## src/rtl/cpu_mailbox_ctrl.sv

```systemverilog
// cpu_mailbox_ctrl
//   Host-side controller for the RISC-V CPU's memory-mapped mailbox.
//   The CPU is held in reset while the argument words and cleared NODE/DONE
//   words are written through the external write port. The CPU is then
//   released and its stores are snooped. NODE writes feed a path FIFO for
//   the navigator. A DONE write of 1, or the run timer expiring, ends the run.
// Ports
//   clk, reset_n                  clock, async active-low reset
//   start, abort                  run control (abort has highest priority)
//   args_in                       NUM_ARGS packed argument words, arg0 in the LSBs
//   cpu_reset                     CPU reset, active-high
//   ext_we/ext_addr/ext_wdata     mailbox write port into the CPU memory
//   cpu_we/cpu_addr/cpu_wdata     snooped CPU store bus
//   path_rd/path_data/path_empty/path_count/path_ovf   path FIFO (FWFT)
//   last_node                     most recent NODE value stored by the CPU
//   busy, done, timeout           status (done/timeout are sticky until start)
module cpu_mailbox_ctrl #(
  parameter int          DATA_W      = 32,
  parameter logic [31:0] BASE_ADDR   = 32'h0200_0000,
  parameter int          NUM_ARGS    = 2,
  parameter int          PATH_DEPTH  = 32,
  parameter int unsigned TIMEOUT_CYC = 1_000_000
) (
  input  logic                         clk,
  input  logic                         reset_n,
  input  logic                         start,
  input  logic                         abort,
  input  logic [NUM_ARGS*DATA_W-1:0]   args_in,
  output logic                         cpu_reset,
  output logic                         ext_we,
  output logic [31:0]                  ext_addr,
  output logic [DATA_W-1:0]            ext_wdata,
  input  logic                         cpu_we,
  input  logic [31:0]                  cpu_addr,
  input  logic [DATA_W-1:0]            cpu_wdata,
  input  logic                         path_rd,
  output logic [DATA_W-1:0]            path_data,
  output logic                         path_empty,
  output logic [$clog2(PATH_DEPTH):0]  path_count,
  output logic                         path_ovf,
  output logic [DATA_W-1:0]            last_node,
  output logic                         busy,
  output logic                         done,
  output logic                         timeout
);

  localparam int          AW        = $clog2(PATH_DEPTH);
  localparam int          CW        = AW + 1;
  localparam int          IW        = $clog2(NUM_ARGS + 2);
  localparam logic [IW-1:0] LAST_IDX = IW'(NUM_ARGS + 1);
  localparam logic [31:0] NODE_ADDR = BASE_ADDR + 32'(4 * NUM_ARGS);
  localparam logic [31:0] DONE_ADDR = NODE_ADDR + 32'd4;
  localparam logic [31:0] TO_LAST   = (TIMEOUT_CYC == 0) ? 32'd0 : 32'(TIMEOUT_CYC - 1);

  typedef enum logic [1:0] {S_IDLE, S_LOAD, S_RUN, S_FINISH} state_t;

  state_t                    r_state;
  logic [IW-1:0]             r_idx;
  logic [31:0]               r_timer;
  logic [NUM_ARGS*DATA_W-1:0] r_args;
  logic [DATA_W-1:0]         r_mem [PATH_DEPTH];
  logic [AW-1:0]             r_wp, r_rp;
  logic [CW-1:0]             r_count;

  logic w_run, w_start, w_node_wr, w_done_wr, w_tmo, w_full, w_pop, w_push;

  // Load-sequence word for slot idx: args first, then the zeroed NODE/DONE words.
  function automatic logic [DATA_W-1:0] f_wdata(input logic [IW-1:0] idx,
                                                 input logic [NUM_ARGS*DATA_W-1:0] args);
    f_wdata = '0;
    for (int i = 0; i < NUM_ARGS; i++)
      if (idx == IW'(i)) f_wdata = args[i*DATA_W +: DATA_W];
  endfunction

  assign w_run     = (r_state == S_RUN);
  assign w_start   = start & ~abort & ((r_state == S_IDLE) | (r_state == S_FINISH));
  assign w_node_wr = w_run & ~abort & cpu_we & (cpu_addr == NODE_ADDR);
  assign w_done_wr = w_run & cpu_we & (cpu_addr == DONE_ADDR) & (cpu_wdata == DATA_W'(1));
  assign w_tmo     = (TIMEOUT_CYC != 0) & w_run & (r_timer == TO_LAST);
  assign w_full    = (r_count == CW'(PATH_DEPTH));
  // A start clears the FIFO, so a pop in that cycle has nothing to act on.
  assign w_pop     = path_rd & (r_count != '0) & ~w_start;
  // Full + pop in the same cycle frees a slot, so the push is accepted.
  assign w_push    = w_node_wr & (~w_full | w_pop);

  assign busy       = (r_state == S_LOAD) | (r_state == S_RUN);
  assign path_data  = r_mem[r_rp];
  assign path_empty = (r_count == '0);
  assign path_count = r_count;

  always_ff @(posedge clk or negedge reset_n) begin
    if (!reset_n) begin
      r_state   <= S_IDLE;
      r_idx     <= '0;
      r_timer   <= '0;
      r_args    <= '0;
      cpu_reset <= 1'b1;
      ext_we    <= 1'b0;
      ext_addr  <= '0;
      ext_wdata <= '0;
      path_ovf  <= 1'b0;
      last_node <= '0;
      done      <= 1'b0;
      timeout   <= 1'b0;
    end else if (abort) begin
      // Flags, FIFO contents and last_node survive an abort.
      r_state   <= S_IDLE;
      cpu_reset <= 1'b1;
      ext_we    <= 1'b0;
      ext_addr  <= '0;
      ext_wdata <= '0;
    end else begin
      case (r_state)
        S_IDLE, S_FINISH: begin
          cpu_reset <= 1'b1;
          if (start) begin
            r_state   <= S_LOAD;
            r_args    <= args_in;
            r_idx     <= '0;
            // First write is presented in the first LOAD cycle.
            ext_we    <= 1'b1;
            ext_addr  <= BASE_ADDR;
            ext_wdata <= f_wdata('0, args_in);
            path_ovf  <= 1'b0;
            last_node <= '0;
            done      <= 1'b0;
            timeout   <= 1'b0;
          end
        end
        S_LOAD: begin
          if (r_idx == LAST_IDX) begin
            r_state   <= S_RUN;
            r_timer   <= '0;
            cpu_reset <= 1'b0;
            ext_we    <= 1'b0;
            ext_addr  <= '0;
            ext_wdata <= '0;
          end else begin
            r_idx     <= r_idx + IW'(1);
            ext_addr  <= BASE_ADDR + (32'(r_idx + IW'(1)) << 2);
            ext_wdata <= f_wdata(r_idx + IW'(1), r_args);
          end
        end
        S_RUN: begin
          r_timer <= r_timer + 32'd1;
          if (w_node_wr) begin
            last_node <= cpu_wdata;
            if (w_full && !w_pop) path_ovf <= 1'b1;
          end
          // DONE outranks a coincident timeout.
          if (w_done_wr) begin
            done      <= 1'b1;
            cpu_reset <= 1'b1;
            r_state   <= S_FINISH;
          end else if (w_tmo) begin
            timeout   <= 1'b1;
            cpu_reset <= 1'b1;
            r_state   <= S_FINISH;
          end
        end
        default: r_state <= S_IDLE;
      endcase
    end
  end

  always_ff @(posedge clk or negedge reset_n) begin
    if (!reset_n) begin
      r_wp    <= '0;
      r_rp    <= '0;
      r_count <= '0;
    end else if (w_start) begin
      r_wp    <= '0;
      r_rp    <= '0;
      r_count <= '0;
    end else begin
      if (w_push) r_wp <= r_wp + AW'(1);
      if (w_pop)  r_rp <= r_rp + AW'(1);
      if (w_push && !w_pop)      r_count <= r_count + CW'(1);
      else if (w_pop && !w_push) r_count <= r_count - CW'(1);
    end
  end

  always_ff @(posedge clk) begin
    if (w_push) r_mem[r_wp] <= cpu_wdata;
  end

endmodule

```

## config.mk

```make
export PLATFORM = ihp-sg13g2
export DESIGN_NAME = cpu_mailbox_ctrl
export DESIGN_NICKNAME = d
export VERILOG_FILES = /design/src/rtl/cpu_mailbox_ctrl.sv
export SDC_FILE = /design/constraint.sdc
export NUM_CORES = 1
export LEC_CHECK = 0
export BUFFER_PORTS_ARGS = -buffer_cell sg13g2_buf_1
export CORE_MARGIN = 24
export CORE_UTILIZATION = 60
export CTS_BUF_LIST = sg13g2_buf_16
export CTS_CLUSTER_SIZE = 8
export DETAILED_ROUTE_END_ITERATION = 8
export PLACE_DENSITY = 0.82
export RECOVER_POWER = 25
export REMOVE_ABC_BUFFERS = 1
export SLEW_MARGIN = 0
export SYNTH_ARGS = -nofsm -noshare
export SYNTH_HDL_FRONTEND = slang
export SYNTH_SLANG_ARGS = --single-unit
```

## constraint.sdc

```tcl
create_clock -name clk -period 3.4 [get_ports clk]
set_input_delay 0.17 -clock clk [delete_from_list [all_inputs] [get_ports clk]]
set_output_delay 0.17 -clock clk [all_outputs]
set_load 0.005 [all_outputs]
```

## ihp-sg13g2_excerpts/config.mk

```make
# From ihp-sg13g2/config.mk (excerpt)
# A value set with ?= is a default, which the design's own settings replace.
export DONT_USE_CELLS += \
sg13g2_lgcp_1 \
sg13g2_sighold \
sg13g2_slgcp_1 \
sg13g2_dfrbp_2
export CORE_MARGIN ?= 17.5
export PLACE_DENSITY ?= 0.65
export MIN_ROUTING_LAYER    ?= Metal2
export MAX_ROUTING_LAYER    ?= Metal5
```

## ihp-sg13g2_excerpts/tech.lef

```lef
# From ihp-sg13g2/lef/sg13g2_tech.lef (excerpt)
LAYER Metal2
  TYPE ROUTING ;
  DIRECTION VERTICAL ;
  PITCH 0.48 ;
  WIDTH 0.20 ;
END Metal2
LAYER Metal3
  TYPE ROUTING ;
  DIRECTION HORIZONTAL ;
  PITCH 0.42 ;
  WIDTH 0.20 ;
END Metal3
LAYER Metal4
  TYPE ROUTING ;
  DIRECTION VERTICAL ;
  PITCH 0.48 ;
  WIDTH 0.20 ;
END Metal4
LAYER Metal5
  TYPE ROUTING ;
  DIRECTION HORIZONTAL ;
  PITCH 0.42 ;
  WIDTH 0.20 ;
END Metal5
# From ihp-sg13g2/lef/sg13g2_stdcell.lef (excerpt)
SITE CoreSite
  CLASS CORE ;
  SIZE 0.48 BY 3.78 ;
END CoreSite
```

## ihp-sg13g2_excerpts/setRC.tcl

```tcl
# From ihp-sg13g2/setRC.tcl (excerpt)
# kohm/um and pF/um, for estimates until the routed wires are extracted.
set_layer_rc -layer Metal2 -resistance 2.53519E-03 -capacitance 1.69121E-04
set_layer_rc -layer Metal3 -resistance 1.54329E-03 -capacitance 1.82832E-04
set_layer_rc -layer Metal4 -resistance 6.31424E-04 -capacitance 1.66454E-04
set_layer_rc -layer Metal5 -resistance 6.84051E-04 -capacitance 8.57431E-05
set_wire_rc -signal -resistance 2.07259E-03 -capacitance 1.73072E-04
set_wire_rc -clock -resistance 2.48603E-03 -capacitance 1.44812E-04
```

## ihp-sg13g2_excerpts/cells.lib

```liberty
/* Excerpt of the cell library that the flow read, with its values unchanged. Cells: for some kinds
   of gate, the type with the most instances after synthesis of the first run. It also covers part
   of the worst setup path after layout of the first run. Some of that path's arcs have their delay
   table, in full. Of an arc's conditions, only those that set its delay on the path are kept. Other
   cells, attributes and tables are omitted. */
/* ihp-sg13g2/lib/sg13g2_stdcell_typ_1p20V_25C.lib */
library (sg13g2_stdcell_typ_1p20V_25C) {
  delay_model : table_lookup;
  capacitive_load_unit (1,pf);
  leakage_power_unit : "1pW";
  time_unit : "1ns";
  voltage_unit : "1V";
  input_threshold_pct_fall : 50;
  input_threshold_pct_rise : 50;
  nom_temperature : 25;
  nom_voltage : 1.2;
  output_threshold_pct_fall : 50;
  output_threshold_pct_rise : 50;
  slew_lower_threshold_pct_fall : 20;
  slew_lower_threshold_pct_rise : 20;
  slew_upper_threshold_pct_fall : 80;
  slew_upper_threshold_pct_rise : 80;
  operating_conditions (sg13g2_stdcell_typ_1p20V_25C) {
    process : 1;
    temperature : 25;
    voltage : 1.2;
  }
  lu_table_template (TIMING_DELAY_7x7ds1) {
    variable_1 : input_net_transition;
    variable_2 : total_output_net_capacitance;
  }
  cell (sg13g2_buf_1) {
    area : 7.2576;
    cell_leakage_power : 110.317;
    pin (X) {
      direction : "output";
      function : "A";
      max_capacitance : 0.3;
    }
    pin (A) {
      direction : "input";
      capacitance : 0.00226339;
      rise_capacitance : 0.00229273;
      fall_capacitance : 0.00223405;
    }
  }
  cell (sg13g2_dfrbpq_1) {
    area : 48.9888;
    cell_leakage_power : 510.516;
    pin (Q) {
      direction : "output";
      function : "IQ";
      max_capacitance : 0.3;
    }
    pin (CLK) {
      direction : "input";
      capacitance : 0.00276968;
      rise_capacitance : 0.00296935;
      fall_capacitance : 0.00253673;
    }
    pin (D) {
      direction : "input";
      capacitance : 0.00141962;
      rise_capacitance : 0.00140953;
      fall_capacitance : 0.00142972;
    }
    pin (RESET_B) {
      direction : "input";
      capacitance : 0.00508666;
      rise_capacitance : 0.00509659;
      fall_capacitance : 0.00507838;
    }
    ff (IQ,IQN) {
      clear : "RESET_B'";
      clocked_on : "CLK";
      next_state : "D";
    }
  }
  cell (sg13g2_mux2_1) {
    area : 18.144;
    cell_leakage_power : 246.339;
    pin (X) {
      direction : "output";
      function : "(!S*A0)+(S*A1)";
      max_capacitance : 0.3;
      timing () {
        related_pin : "S";
        timing_sense : negative_unate;
        timing_type : combinational;
        when : "(A0 * !A1)";
        cell_rise (TIMING_DELAY_7x7ds1) {
          index_1 ("0.0186, 0.0966, 0.174, 0.3294, 0.6408, 1.263, 2.5074");
          index_2 ("0.001, 0.0234, 0.039, 0.0648, 0.108, 0.18, 0.3");
          values ( \
            "0.115562, 0.184804, 0.228487, 0.300162, 0.420002, 0.619189, 0.950864", \
            "0.148863, 0.218209, 0.261906, 0.333675, 0.453421, 0.652689, 0.984593", \
            "0.169573, 0.238893, 0.282511, 0.354227, 0.473924, 0.673092, 1.00505", \
            "0.198968, 0.268352, 0.312032, 0.383808, 0.503451, 0.702602, 1.03451", \
            "0.239616, 0.309238, 0.352924, 0.424786, 0.544443, 0.743686, 1.07545", \
            "0.291374, 0.361519, 0.405289, 0.477068, 0.596893, 0.796155, 1.12786", \
            "0.354329, 0.426147, 0.46997, 0.541779, 0.661602, 0.861093, 1.19323" \
          );
        }
      }
    }
    pin (A0) {
      direction : "input";
      capacitance : 0.00278055;
      rise_capacitance : 0.00282301;
      fall_capacitance : 0.00273808;
    }
    pin (A1) {
      direction : "input";
      capacitance : 0.00288461;
      rise_capacitance : 0.0029269;
      fall_capacitance : 0.00284232;
    }
    pin (S) {
      direction : "input";
      capacitance : 0.00505031;
      rise_capacitance : 0.00509659;
      fall_capacitance : 0.00500403;
    }
  }
  cell (sg13g2_nand4_1) {
    area : 10.8864;
    pin (Y) {
      direction : "output";
      function : "!(A*B*C*D)";
      max_capacitance : 0.3;
      timing () {
        related_pin : "C";
        timing_sense : negative_unate;
        timing_type : combinational;
        cell_fall (TIMING_DELAY_7x7ds1) {
          index_1 ("0.0186, 0.0966, 0.174, 0.3294, 0.6408, 1.263, 2.5074");
          index_2 ("0.001, 0.0234, 0.039, 0.0648, 0.108, 0.18, 0.3");
          values ( \
            "0.0791897, 0.257114, 0.379621, 0.581898, 0.920276, 1.48483, 2.42468", \
            "0.10484, 0.287102, 0.410026, 0.612881, 0.951772, 1.51633, 2.45636", \
            "0.122763, 0.31317, 0.436788, 0.639716, 0.978718, 1.5433, 2.48382", \
            "0.149237, 0.359991, 0.487556, 0.692292, 1.03187, 1.59691, 2.53813", \
            "0.184844, 0.43981, 0.57861, 0.793643, 1.13878, 1.70466, 2.64554", \
            "0.231357, 0.56474, 0.728882, 0.968928, 1.3381, 1.91894, 2.86522", \
            "0.305536, 0.750595, 0.96008, 1.24848, 1.67121, 2.30329, 3.28792" \
          );
        }
      }
    }
    pin (A) {
      direction : "input";
      capacitance : 0.00287103;
      rise_capacitance : 0.00290247;
      fall_capacitance : 0.00283958;
    }
    pin (B) {
      direction : "input";
      capacitance : 0.00301034;
      rise_capacitance : 0.00310698;
      fall_capacitance : 0.00291369;
    }
    pin (C) {
      direction : "input";
      capacitance : 0.00302907;
      rise_capacitance : 0.00313842;
      fall_capacitance : 0.00291972;
    }
    pin (D) {
      direction : "input";
      capacitance : 0.00299934;
      rise_capacitance : 0.00312127;
      fall_capacitance : 0.00287742;
    }
  }
  cell (sg13g2_nor4_2) {
    area : 21.7728;
    pin (Y) {
      direction : "output";
      function : "!(A+B+C+D)";
      max_capacitance : 0.6;
      timing () {
        related_pin : "C";
        timing_sense : negative_unate;
        timing_type : combinational;
        cell_rise (TIMING_DELAY_7x7ds1) {
          index_1 ("0.0186, 0.0966, 0.174, 0.3294, 0.6408, 1.263, 2.5074");
          index_2 ("0.001, 0.0468, 0.078, 0.1296, 0.216, 0.36, 0.6");
          values ( \
            "0.0914896, 0.366506, 0.550948, 0.855455, 1.36546, 2.2153, 3.6316", \
            "0.115165, 0.392629, 0.577629, 0.883228, 1.39341, 2.24354, 3.6603", \
            "0.13108, 0.416917, 0.602156, 0.908036, 1.41844, 2.26848, 3.6865", \
            "0.153907, 0.466131, 0.653109, 0.959166, 1.47017, 2.32141, 3.73868", \
            "0.184139, 0.555214, 0.753106, 1.06475, 1.57717, 2.42881, 3.84633", \
            "0.230443, 0.693614, 0.92144, 1.25852, 1.78741, 2.64101, 4.05772", \
            "0.308915, 0.898428, 1.17894, 1.57503, 2.16212, 3.05847, 4.48963" \
          );
        }
      }
    }
    pin (A) {
      direction : "input";
      capacitance : 0.00575888;
      rise_capacitance : 0.00569235;
      fall_capacitance : 0.0058254;
    }
    pin (B) {
      direction : "input";
      capacitance : 0.00571716;
      rise_capacitance : 0.00569981;
      fall_capacitance : 0.0057345;
    }
    pin (C) {
      direction : "input";
      capacitance : 0.00567206;
      rise_capacitance : 0.00570015;
      fall_capacitance : 0.00564397;
    }
    pin (D) {
      direction : "input";
      capacitance : 0.00553397;
      rise_capacitance : 0.00571868;
      fall_capacitance : 0.00534926;
    }
  }
}
```

== Cells and area after synthesis of the first run, for the excerpt's cell types ==
Cells by type
  dfrbpq_1: number 1180, area 57806.8 µm²
  mux2_1: number 1147, area 20811.2 µm²
  buf_1: number 288, area 2090.2 µm²
  nand4_1: number 28, area 304.8 µm²
  nor4_2: number 8, area 174.2 µm²
  types not in the excerpt (31): number 1207, area 20429.6 µm²
  total: number 3858, area 101616.8 µm²

== Cell delays on the worst setup path of the routed design of the first run ==
Extracted parasitics: loads include the wires, and delays are computed at the effective capacitance, not at the whole load.
Start of the path
  kind: flip-flop to flip-flop
  clock arrival at the launching flip-flop: 0.4138 ns
Arcs
  dfrbpq_1: timing arc CLK->Q, edges rise->rise, wire delay to the input 0.0000 ns, input slew 0.0229 ns, output load 0.0307 pF, arc delay 0.2438 ns, output arrival 0.6576 ns
  nand2b_1: timing arc B->Y, edges rise->fall, wire delay to the input 0.0002 ns, input slew 0.1299 ns, output load 0.0306 pF, arc delay 0.2118 ns, output arrival 0.8696 ns
  nor2_1: timing arc B->Y, edges fall->rise, wire delay to the input 0.0003 ns, input slew 0.1886 ns, output load 0.0287 pF, arc delay 0.2732 ns, output arrival 1.1431 ns
  nand2b_1: timing arc B->Y, edges rise->fall, wire delay to the input 0.0002 ns, input slew 0.2594 ns, output load 0.0535 pF, arc delay 0.3615 ns, output arrival 1.5048 ns
  nor4_2: timing arc C->Y, edges fall->rise, wire delay to the input 0.0009 ns, input slew 0.3256 ns, output load 0.0354 pF, arc delay 0.3869 ns, output arrival 1.8927 ns
  nand4_1: timing arc C->Y, edges rise->fall, wire delay to the input 0.0007 ns, input slew 0.3644 ns, output load 0.0825 pF, arc delay 0.8418 ns, output arrival 2.7351 ns
  buf_1: timing arc A->X, edges fall->fall, wire delay to the input 0.0012 ns, input slew 0.9063 ns, output load 0.0824 pF, arc delay 0.3917 ns, output arrival 3.1280 ns
  mux2_1: timing arc S->X, edges fall->rise, wire delay to the input 0.0026 ns, input slew 0.2616 ns, output load 0.0050 pF, arc delay 0.1985 ns, output arrival 3.3290 ns
At the end point
  arrival: 3.3291 ns
  data required time: 3.6959 ns
  slack: 0.3668 ns

==> flow_summary_export.csv, run 1 <==
group,metric,value,unit
yosys,syn_inst,3858,
global_routing,grt_max_degree,17,
status,status,"finished, violations left",
setup_path,startpoint,"r_state[1]$_DFFE_PN0P_",
setup_path,endpoint,"r_mem[27][17]$_DFFE_PP_",
route,ant_nets,0,
global_routing,grt-ovfl-total,0,
setup_path,r2r_slack,370,ps
placed_design,hpwl,152000,um
floorplan,initial_utilization,60.5,%
cts,clk_latency,420,ps
cells_and_area,num_antenna_cells,0,
setup_path,critical_path.max_stage_delay,840,ps
global_routing,grt_usage,12.6,%
yosys,syn_area,102000,um2
setup_path,cpLargestDelayFamily,"simple AND/OR/NAND/NOR gates",
setup_path,reg2reg_to,"r_mem[27][17]$_DFFE_PP_",
cells_and_area,fin_nets,5600,
pwr,ir_drop,3.62,mV
cells_and_area,area_growth,17.9,%
setup_path,slowest_stage,"nand4_1",
cts,cts_setup_buffers,0,
setup_path,critPathKind,"reg -> reg",
setup_path,crit_cells,7,
global_routing,antenna_found_initial,1,
cts,path_clk_slew,20,ps
setup_path,start_kind,"flip-flop",
cells_and_area,final_layout_size_suffix_gt1_share,5.00,%
timing,worstMarginPinSlew,906,ps
global_routing,grt_first_pass_wirelength,305000,um
setup_path,rr_startpoint,"r_state[1]$_DFFE_PN0P_",
yosys,netlist.top_cell.by_area,"dfrbpq_1",
cts,cts-root-buf,"buf_16",
setup_path,path_buf_inv,1,
cts,cts.sinks,1180,
route,routed_wl,211000,um
yosys,synth_seq_cells,1180,
setup_path,cp_common_cell,"nand2b_1",
floorplan,core-area,168000,um2
placed_design,io_buffers,245,
route,route.detailed.drc,0,
placed_design,place_congestion,0.556,
floorplan,rows,108,
cells_and_area,stdcell_count,5477,
floorplan,die-area,211000,um2
cells_and_area,stdcell_area,120000,um2
timing,whs,77.6,ps
placed_design,place_inst,5194,
floorplan,dieHeight,460,um
cts,ctsResizeCount,0,
timing,worst_slack,367,ps
setup_path,critPathRequiredTime,3700,ps
timing,setup_viol,0,
setup_path,crit_arrival,3330,ps
timing,fin_skew,11.4,ps
route,via_per_inst,6.42,
global_routing,grt_pass1_vias,37073,
yosys,synth.top_cell.area_share,56.9,%
timing,grt_setup_unrepaired,"no",
timing,timing_hold_violations_final,0,
setup_path,ff2ff_path_depth,7,
yosys,synth.distinct_cells,36,
setup_path,endpoint_kind,"flip-flop",
route,vias,35189,
pwr,power.density,317,nW/um2
timing,drv_fanout,1,
route,wire_per_inst,38.5,um
job,maxCapViolations,0,
placed_design,pre_cts_ws,451,ps
yosys,yosysSeqAreaShare,56.9,%
yosys,synth.avg_cell_area,26.3,um2
pwr,p_leak,3940,nW
cts,cts_tree,"built",
floorplan,ios,275,
timing,max_freq,330,MHz
timing,final.setup.tns,0,ps
status,violations,"fanout limit",
route,dr.pass1.iters,5,
cells_and_area,layout_commonest_cell,"dfrbpq_1",
timing,max-slew-margin-rel,63.9,%
floorplan,nWellTaps,0,
setup_path,cp_cell_sequence,"nand2b_1 > nor2_1 > nand2b_1 > nor4_2 > nand4_1 > buf_1 > mux2_1",
route,dr.first_iter.drc_count,1904,
cts,cts_hold_buf,73,
worst_hold_path,hold_path.class,"in -> reg",
setup_path,path_max_fanout,8,
cts,clk_path_buf_depth,4,
timing,maxSlewViolCount,0,
floorplan,fp.dieW,460,um
timing,post-route-min-period,3030,ps
placed_design,postPlaceCellArea,109000,um2
yosys,netlist_top_cells_area,"dfrbpq_1, mux2_1, mux4_1",
yosys,yosys_warnings,1,
yosys,synth_ff_type,"dfrbpq_1",
cts,numCtsBuffers,197,
cts,cts_htree_levels,5,
timing,period_share,89.2,%
cells_and_area,final_cell_mix,"dfrbpq_1, mux2_1, tiehi",
[worst register-to-register path, delay by kind of cell (launching register included)]
| family | cells | stage delay [ps] |
|---|---|---|
| buffers and inverters | 1 | 390 |
| flip-flops | 1 | 240 |
| multiplexers | 1 | 200 |
| AND/OR/NAND/NOR | 5 | 2070 |
[area by class of cell]
cell class | instances | area, um2
Fill cell | 6427 | 48200
Multi-Input combinational cell | 2087 | 37300
Timing Repair Buffer | 855 | 7080
Inverter | 92 | 503
Sequential cell | 1180 | 57800
Clock inverter | 1 | 10.9
Tie cell | 1053 | 7640
Clock buffer | 209 | 9480
[layer usage]
metal	up-vias	part of all wire, %	wire length (um)	track usage, %
Metal5	-	0.048	101	0
Metal4	21	3.9	8290	0.717
Metal3	962	46	97600	21.1
Metal2	16833	50	105000	29.4
Metal1	17373	-	-	-
[registers in the layout, indices dropped and copies added (netlist names)]
signal and flops:
r_args 32, path_ovf 1, r_wp 5, r_timer 32, cpu_reset 1, r_rp 5
ext_wdata 32, timeout 1, r_state 2, r_mem 1024, ext_we 1, r_idx 2
done 1, path_count 6, last_node 32, ext_addr 3
[cell families after synthesis]
kind of cell | count (synthesis) | synth area share, %
flops | 1180 | 56.9
xor+xnor | 12 | 0.171
buf+inv | 589 | 6.38
compound gates | 303 | 2.92
other cells | 2 | 0.0143
mux | 1409 | 30.3
simple gates | 363 | 3.32
[power by group]
group / total [mW] / internal [mW] / switching (mW)
Combinational: 5.20 / 3.04 / 2.16
Clock: 13.3 / 8.94 / 4.33
Sequential: 19.5 / 19.3 / 0.200
[worst min-delay path by stage]
stage	cells past startpoint	from	slack, ps	end
after floorplan	1	abort	220	r_state[1]$_DFFE_PN0P_
after global placement	2	last_node[29]$_DFFE_PN0P_	270	last_node[29]$_DFFE_PN0P_
after detailed placement	2	last_node[25]$_DFFE_PN0P_	280	last_node[25]$_DFFE_PN0P_
after CTS	3	cpu_wdata[0]	2	last_node[0]$_DFFE_PN0P_
after global routing	3	cpu_wdata[0]	40	last_node[0]$_DFFE_PN0P_
final	3	cpu_wdata[0]	80	last_node[0]$_DFFE_PN0P_
[Yosys cell counts, drive strengths merged, types with 10 or more instances]
cell    number
a22oi       62
nor2b       23
nand3       64
dfrbpq    1180
o21ai      151
nor2        52
mux2      1147
nand2b      16
mux4       262
a221oi      16
buf        497
a21oi       67
inv         92
nor3        21
nand4       28
nor4        33
and2        23
nand2       77
or3         10
[stage by stage]
step                util, %  power [mW]
finish                 71.3        37.9
global route           71.3        38.6
CTS                    71.4        37.8
detailed placement     65.0        24.6
global placement       65.0        24.6
floorplan                 -        26.6
Note: power is estimated with default switching activity, not from simulation.
==> run 2: changes to the inputs <==
--- a/config.mk
+++ b/config.mk
@@ -11,6 +11,7 @@
 export CTS_BUF_LIST = sg13g2_buf_16
 export CTS_CLUSTER_SIZE = 8
 export DETAILED_ROUTE_END_ITERATION = 8
+export HOLD_SLACK_MARGIN = 0.12
 export PLACE_DENSITY = 0.82
 export RECOVER_POWER = 25
 export REMOVE_ABC_BUFFERS = 1
==> run 2 against run 1 <==
  * The run still ends with fanout limit unresolved
  * Critical path depth did not move
  * Clock skew is 0.94 ps higher
  * First-iteration DRC count grew 4.5%
  * Worst hold slack gained 140 ps
  * Die area stayed put
  * Sequential power about the same
  * Clock-buffer cell count is the same
  * Sequential share of layout area is 0.14 points lower
  * Design area increased by 0.28%
  * Largest cell class unchanged
==> flow_summary_export.csv, run 2 (same netlist as run 1, synthesis figures left out) <==
group,metric,value,unit
placed_design,io_buffers,245,
worst_hold_path,hold_depth,4,
placed_design,place_inst,5194,
cells_and_area,final_layout_size_suffix_gt1_share,4.98,%
global_routing,grt_usage,12.7,%
pwr,ir_drop,3.82,mV
pwr,pwr-share-comb,13.8,%
timing,post-route-min-period,3010,ps
setup_path,endpoint_kind,"flip-flop",
route,vias,35222,
route,dr.first_iter.drc_count,1990,
pwr,switchingPower,6.71,mW
setup_path,critPathKind,"reg -> reg",
cts,cts_tree,"built",
cells_and_area,stdcell_count,5497,
route,ant_nets,0,
cts,cts.sinks,1180,
cts,cts_hold_buf,93,
placed_design,pre_cts_ws,451,ps
floorplan,fp.dieW,460,um
placed_design,place_congestion,0.556,
global_routing,grt-ovfl-total,0,
cells_and_area,largest_reg_flops,1024,
cts,clk_path_buf_depth,4,
route,via_per_inst,6.41,
route,wl_metal3,97600,um
pwr,total_power,38.0,mW
timing,max-slew-margin-rel,64.7,%
route,routed_wl,211000,um
timing,drv_fanout,1,
cells_and_area,num_antenna_cells,0,
cts,cts_setup_buffers,0,
route,dr_wl_metal4,8070,um
pwr,power.share.clock,35.0,%
floorplan,core-area,168000,um2
global_routing,grt_first_pass_wirelength,307000,um
route,route.detailed.drc,0,
worst_hold_path,worstHoldStart,"cpu_wdata[17]",
cts,cts-root-buf,"buf_16",
worst_hold_path,hold_path.class,"in -> reg",
cts,path_clk_slew,20,ps
floorplan,rows,108,
pwr,power.density,316,nW/um2
floorplan,die-area,211000,um2
timing,period_share,88.5,%
timing,maxSlewViolCount,0,
setup_path,crit_arrival,3300,ps
cts,numCtsBuffers,197,
setup_path,rr_startpoint,"r_state[1]$_DFFE_PN0P_",
timing,grt_setup_unrepaired,"no",
timing,max_freq,332,MHz
setup_path,ff2ff_path_depth,7,
cts,ctsResizeCount,0,
setup_path,critPathRequiredTime,3690,ps
cells_and_area,final_cell_mix,"dfrbpq_1, mux2_1, tiehi",
route,wire_per_inst,38.5,um
timing,timing_hold_violations_final,0,
timing,worst_slack,390,ps
setup_path,path_max_fanout,8,
pwr,p_int,31.3,mW
job,maxCapViolations,0,
floorplan,dieHeight,460,um
cells_and_area,largest_register,"r_mem",
global_routing,grt_max_degree,17,
setup_path,r2r_slack,390,ps
setup_path,start_kind,"flip-flop",
cts,cts_htree_levels,5,
placed_design,hpwl,152000,um
floorplan,ios,275,
setup_path,startpoint,"r_state[1]$_DFFE_PN0P_",
timing,final.setup.tns,0,ps
status,status,"finished, violations left",
cts,clk_latency,420,ps
global_routing,antenna_found_initial,1,
floorplan,nWellTaps,0,
cells_and_area,area_growth,18.2,%
worst_hold_path,min_to,"last_node[17]$_DFFE_PN0P_",
status,violations,"fanout limit",
cells_and_area,fin_util,71.5,%
route,wl_metal2,106000,um
cells_and_area,layout_commonest_cell,"dfrbpq_1",
pwr,power.share.sequential,51.2,%
floorplan,initial_utilization,60.5,%
timing,fin_skew,12.3,ps
setup_path,reg2reg_to,"r_mem[27][0]$_DFFE_PP_",
route,dr.pass1.iters,5,
timing,worstMarginPinSlew,884,ps
pwr,p_sw_share,17.7,%
cells_and_area,fin_nets,5620,
pwr,p_leak,3920,nW
global_routing,grt_pass1_vias,37208,
timing,setup_viol,0,
[run 2: changes by cell type in the layout (fill, tap and decap cells not counted), sizes merged]
| cell | previous run | this run |
|---|---|---|
| dlygate4sd3 | 73 | 93 |
[run 2: cell type report]
cell class                 count  area (um2)
sequential                  1180       57800
clock inverter                 1        10.9
inverter                      92         503
tie                         1053        7640
timing repair buffer         875        7420
clock buffer                 209        9480
multi-input combinational   2087       37300
fill                        6415       47800
[run 2: power groups by stage]
stage	combinational [mW]	clock, mW	sequential (mW)
after floorplan	6.44	0	20.1
after global placement	5.04	0	19.6
after detailed placement	5.06	0	19.6
after CTS	5.15	13.2	19.4
after global routing	5.45	13.7	19.5
final	5.23	13.3	19.4
[run 2: worst max-delay path by stage]
stage,slack (ps),to,cells after the start
6_report,390,r_mem[27][0]$_DFFE_PP_,7
5_1_grt,220,r_mem[27][17]$_DFFE_PP_,7
4_1_cts,500,r_mem[18][19]$_DFFE_PP_,9
3_5_place_dp,450,r_mem[18][19]$_DFFE_PP_,10
3_3_place_gp,530,r_mem[18][24]$_DFFE_PP_,10
2_1_floorplan,-3440,path_data[2],6
[run 2: critical path, stage by stage, from the launching register on]
cell      delay (ps)
dfrbpq_1         250
nand2b_1         210
nor2_1           270
nand2b_1         360
nor4_2           390
nand4_1          830
buf_1            380
mux2_1           200
[run 2: through the flow]
| step | area (um2) | hold slack (ps) |
|---|---|---|
| 3_5_place_dp | 109000 | 279 |
| 4_1_cts | 120000 | 123 |
| 2_1_floorplan | 103000 | 223 |
| 3_3_place_gp | 109000 | 274 |
| 5_1_grt | 120000 | 148 |
| 6_report | 120000 | 218 |
[run 2: routing by layer]
metal / vias to the layer above / share of wire [%] / global-route usage, %
Metal3: 957 / 46 / 21.2
Metal4: 13 / 3.8 / 0.759
Metal5: - / 0.028 / 0
Metal1: 17412 / - / -
Metal2: 16840 / 50 / 29.5
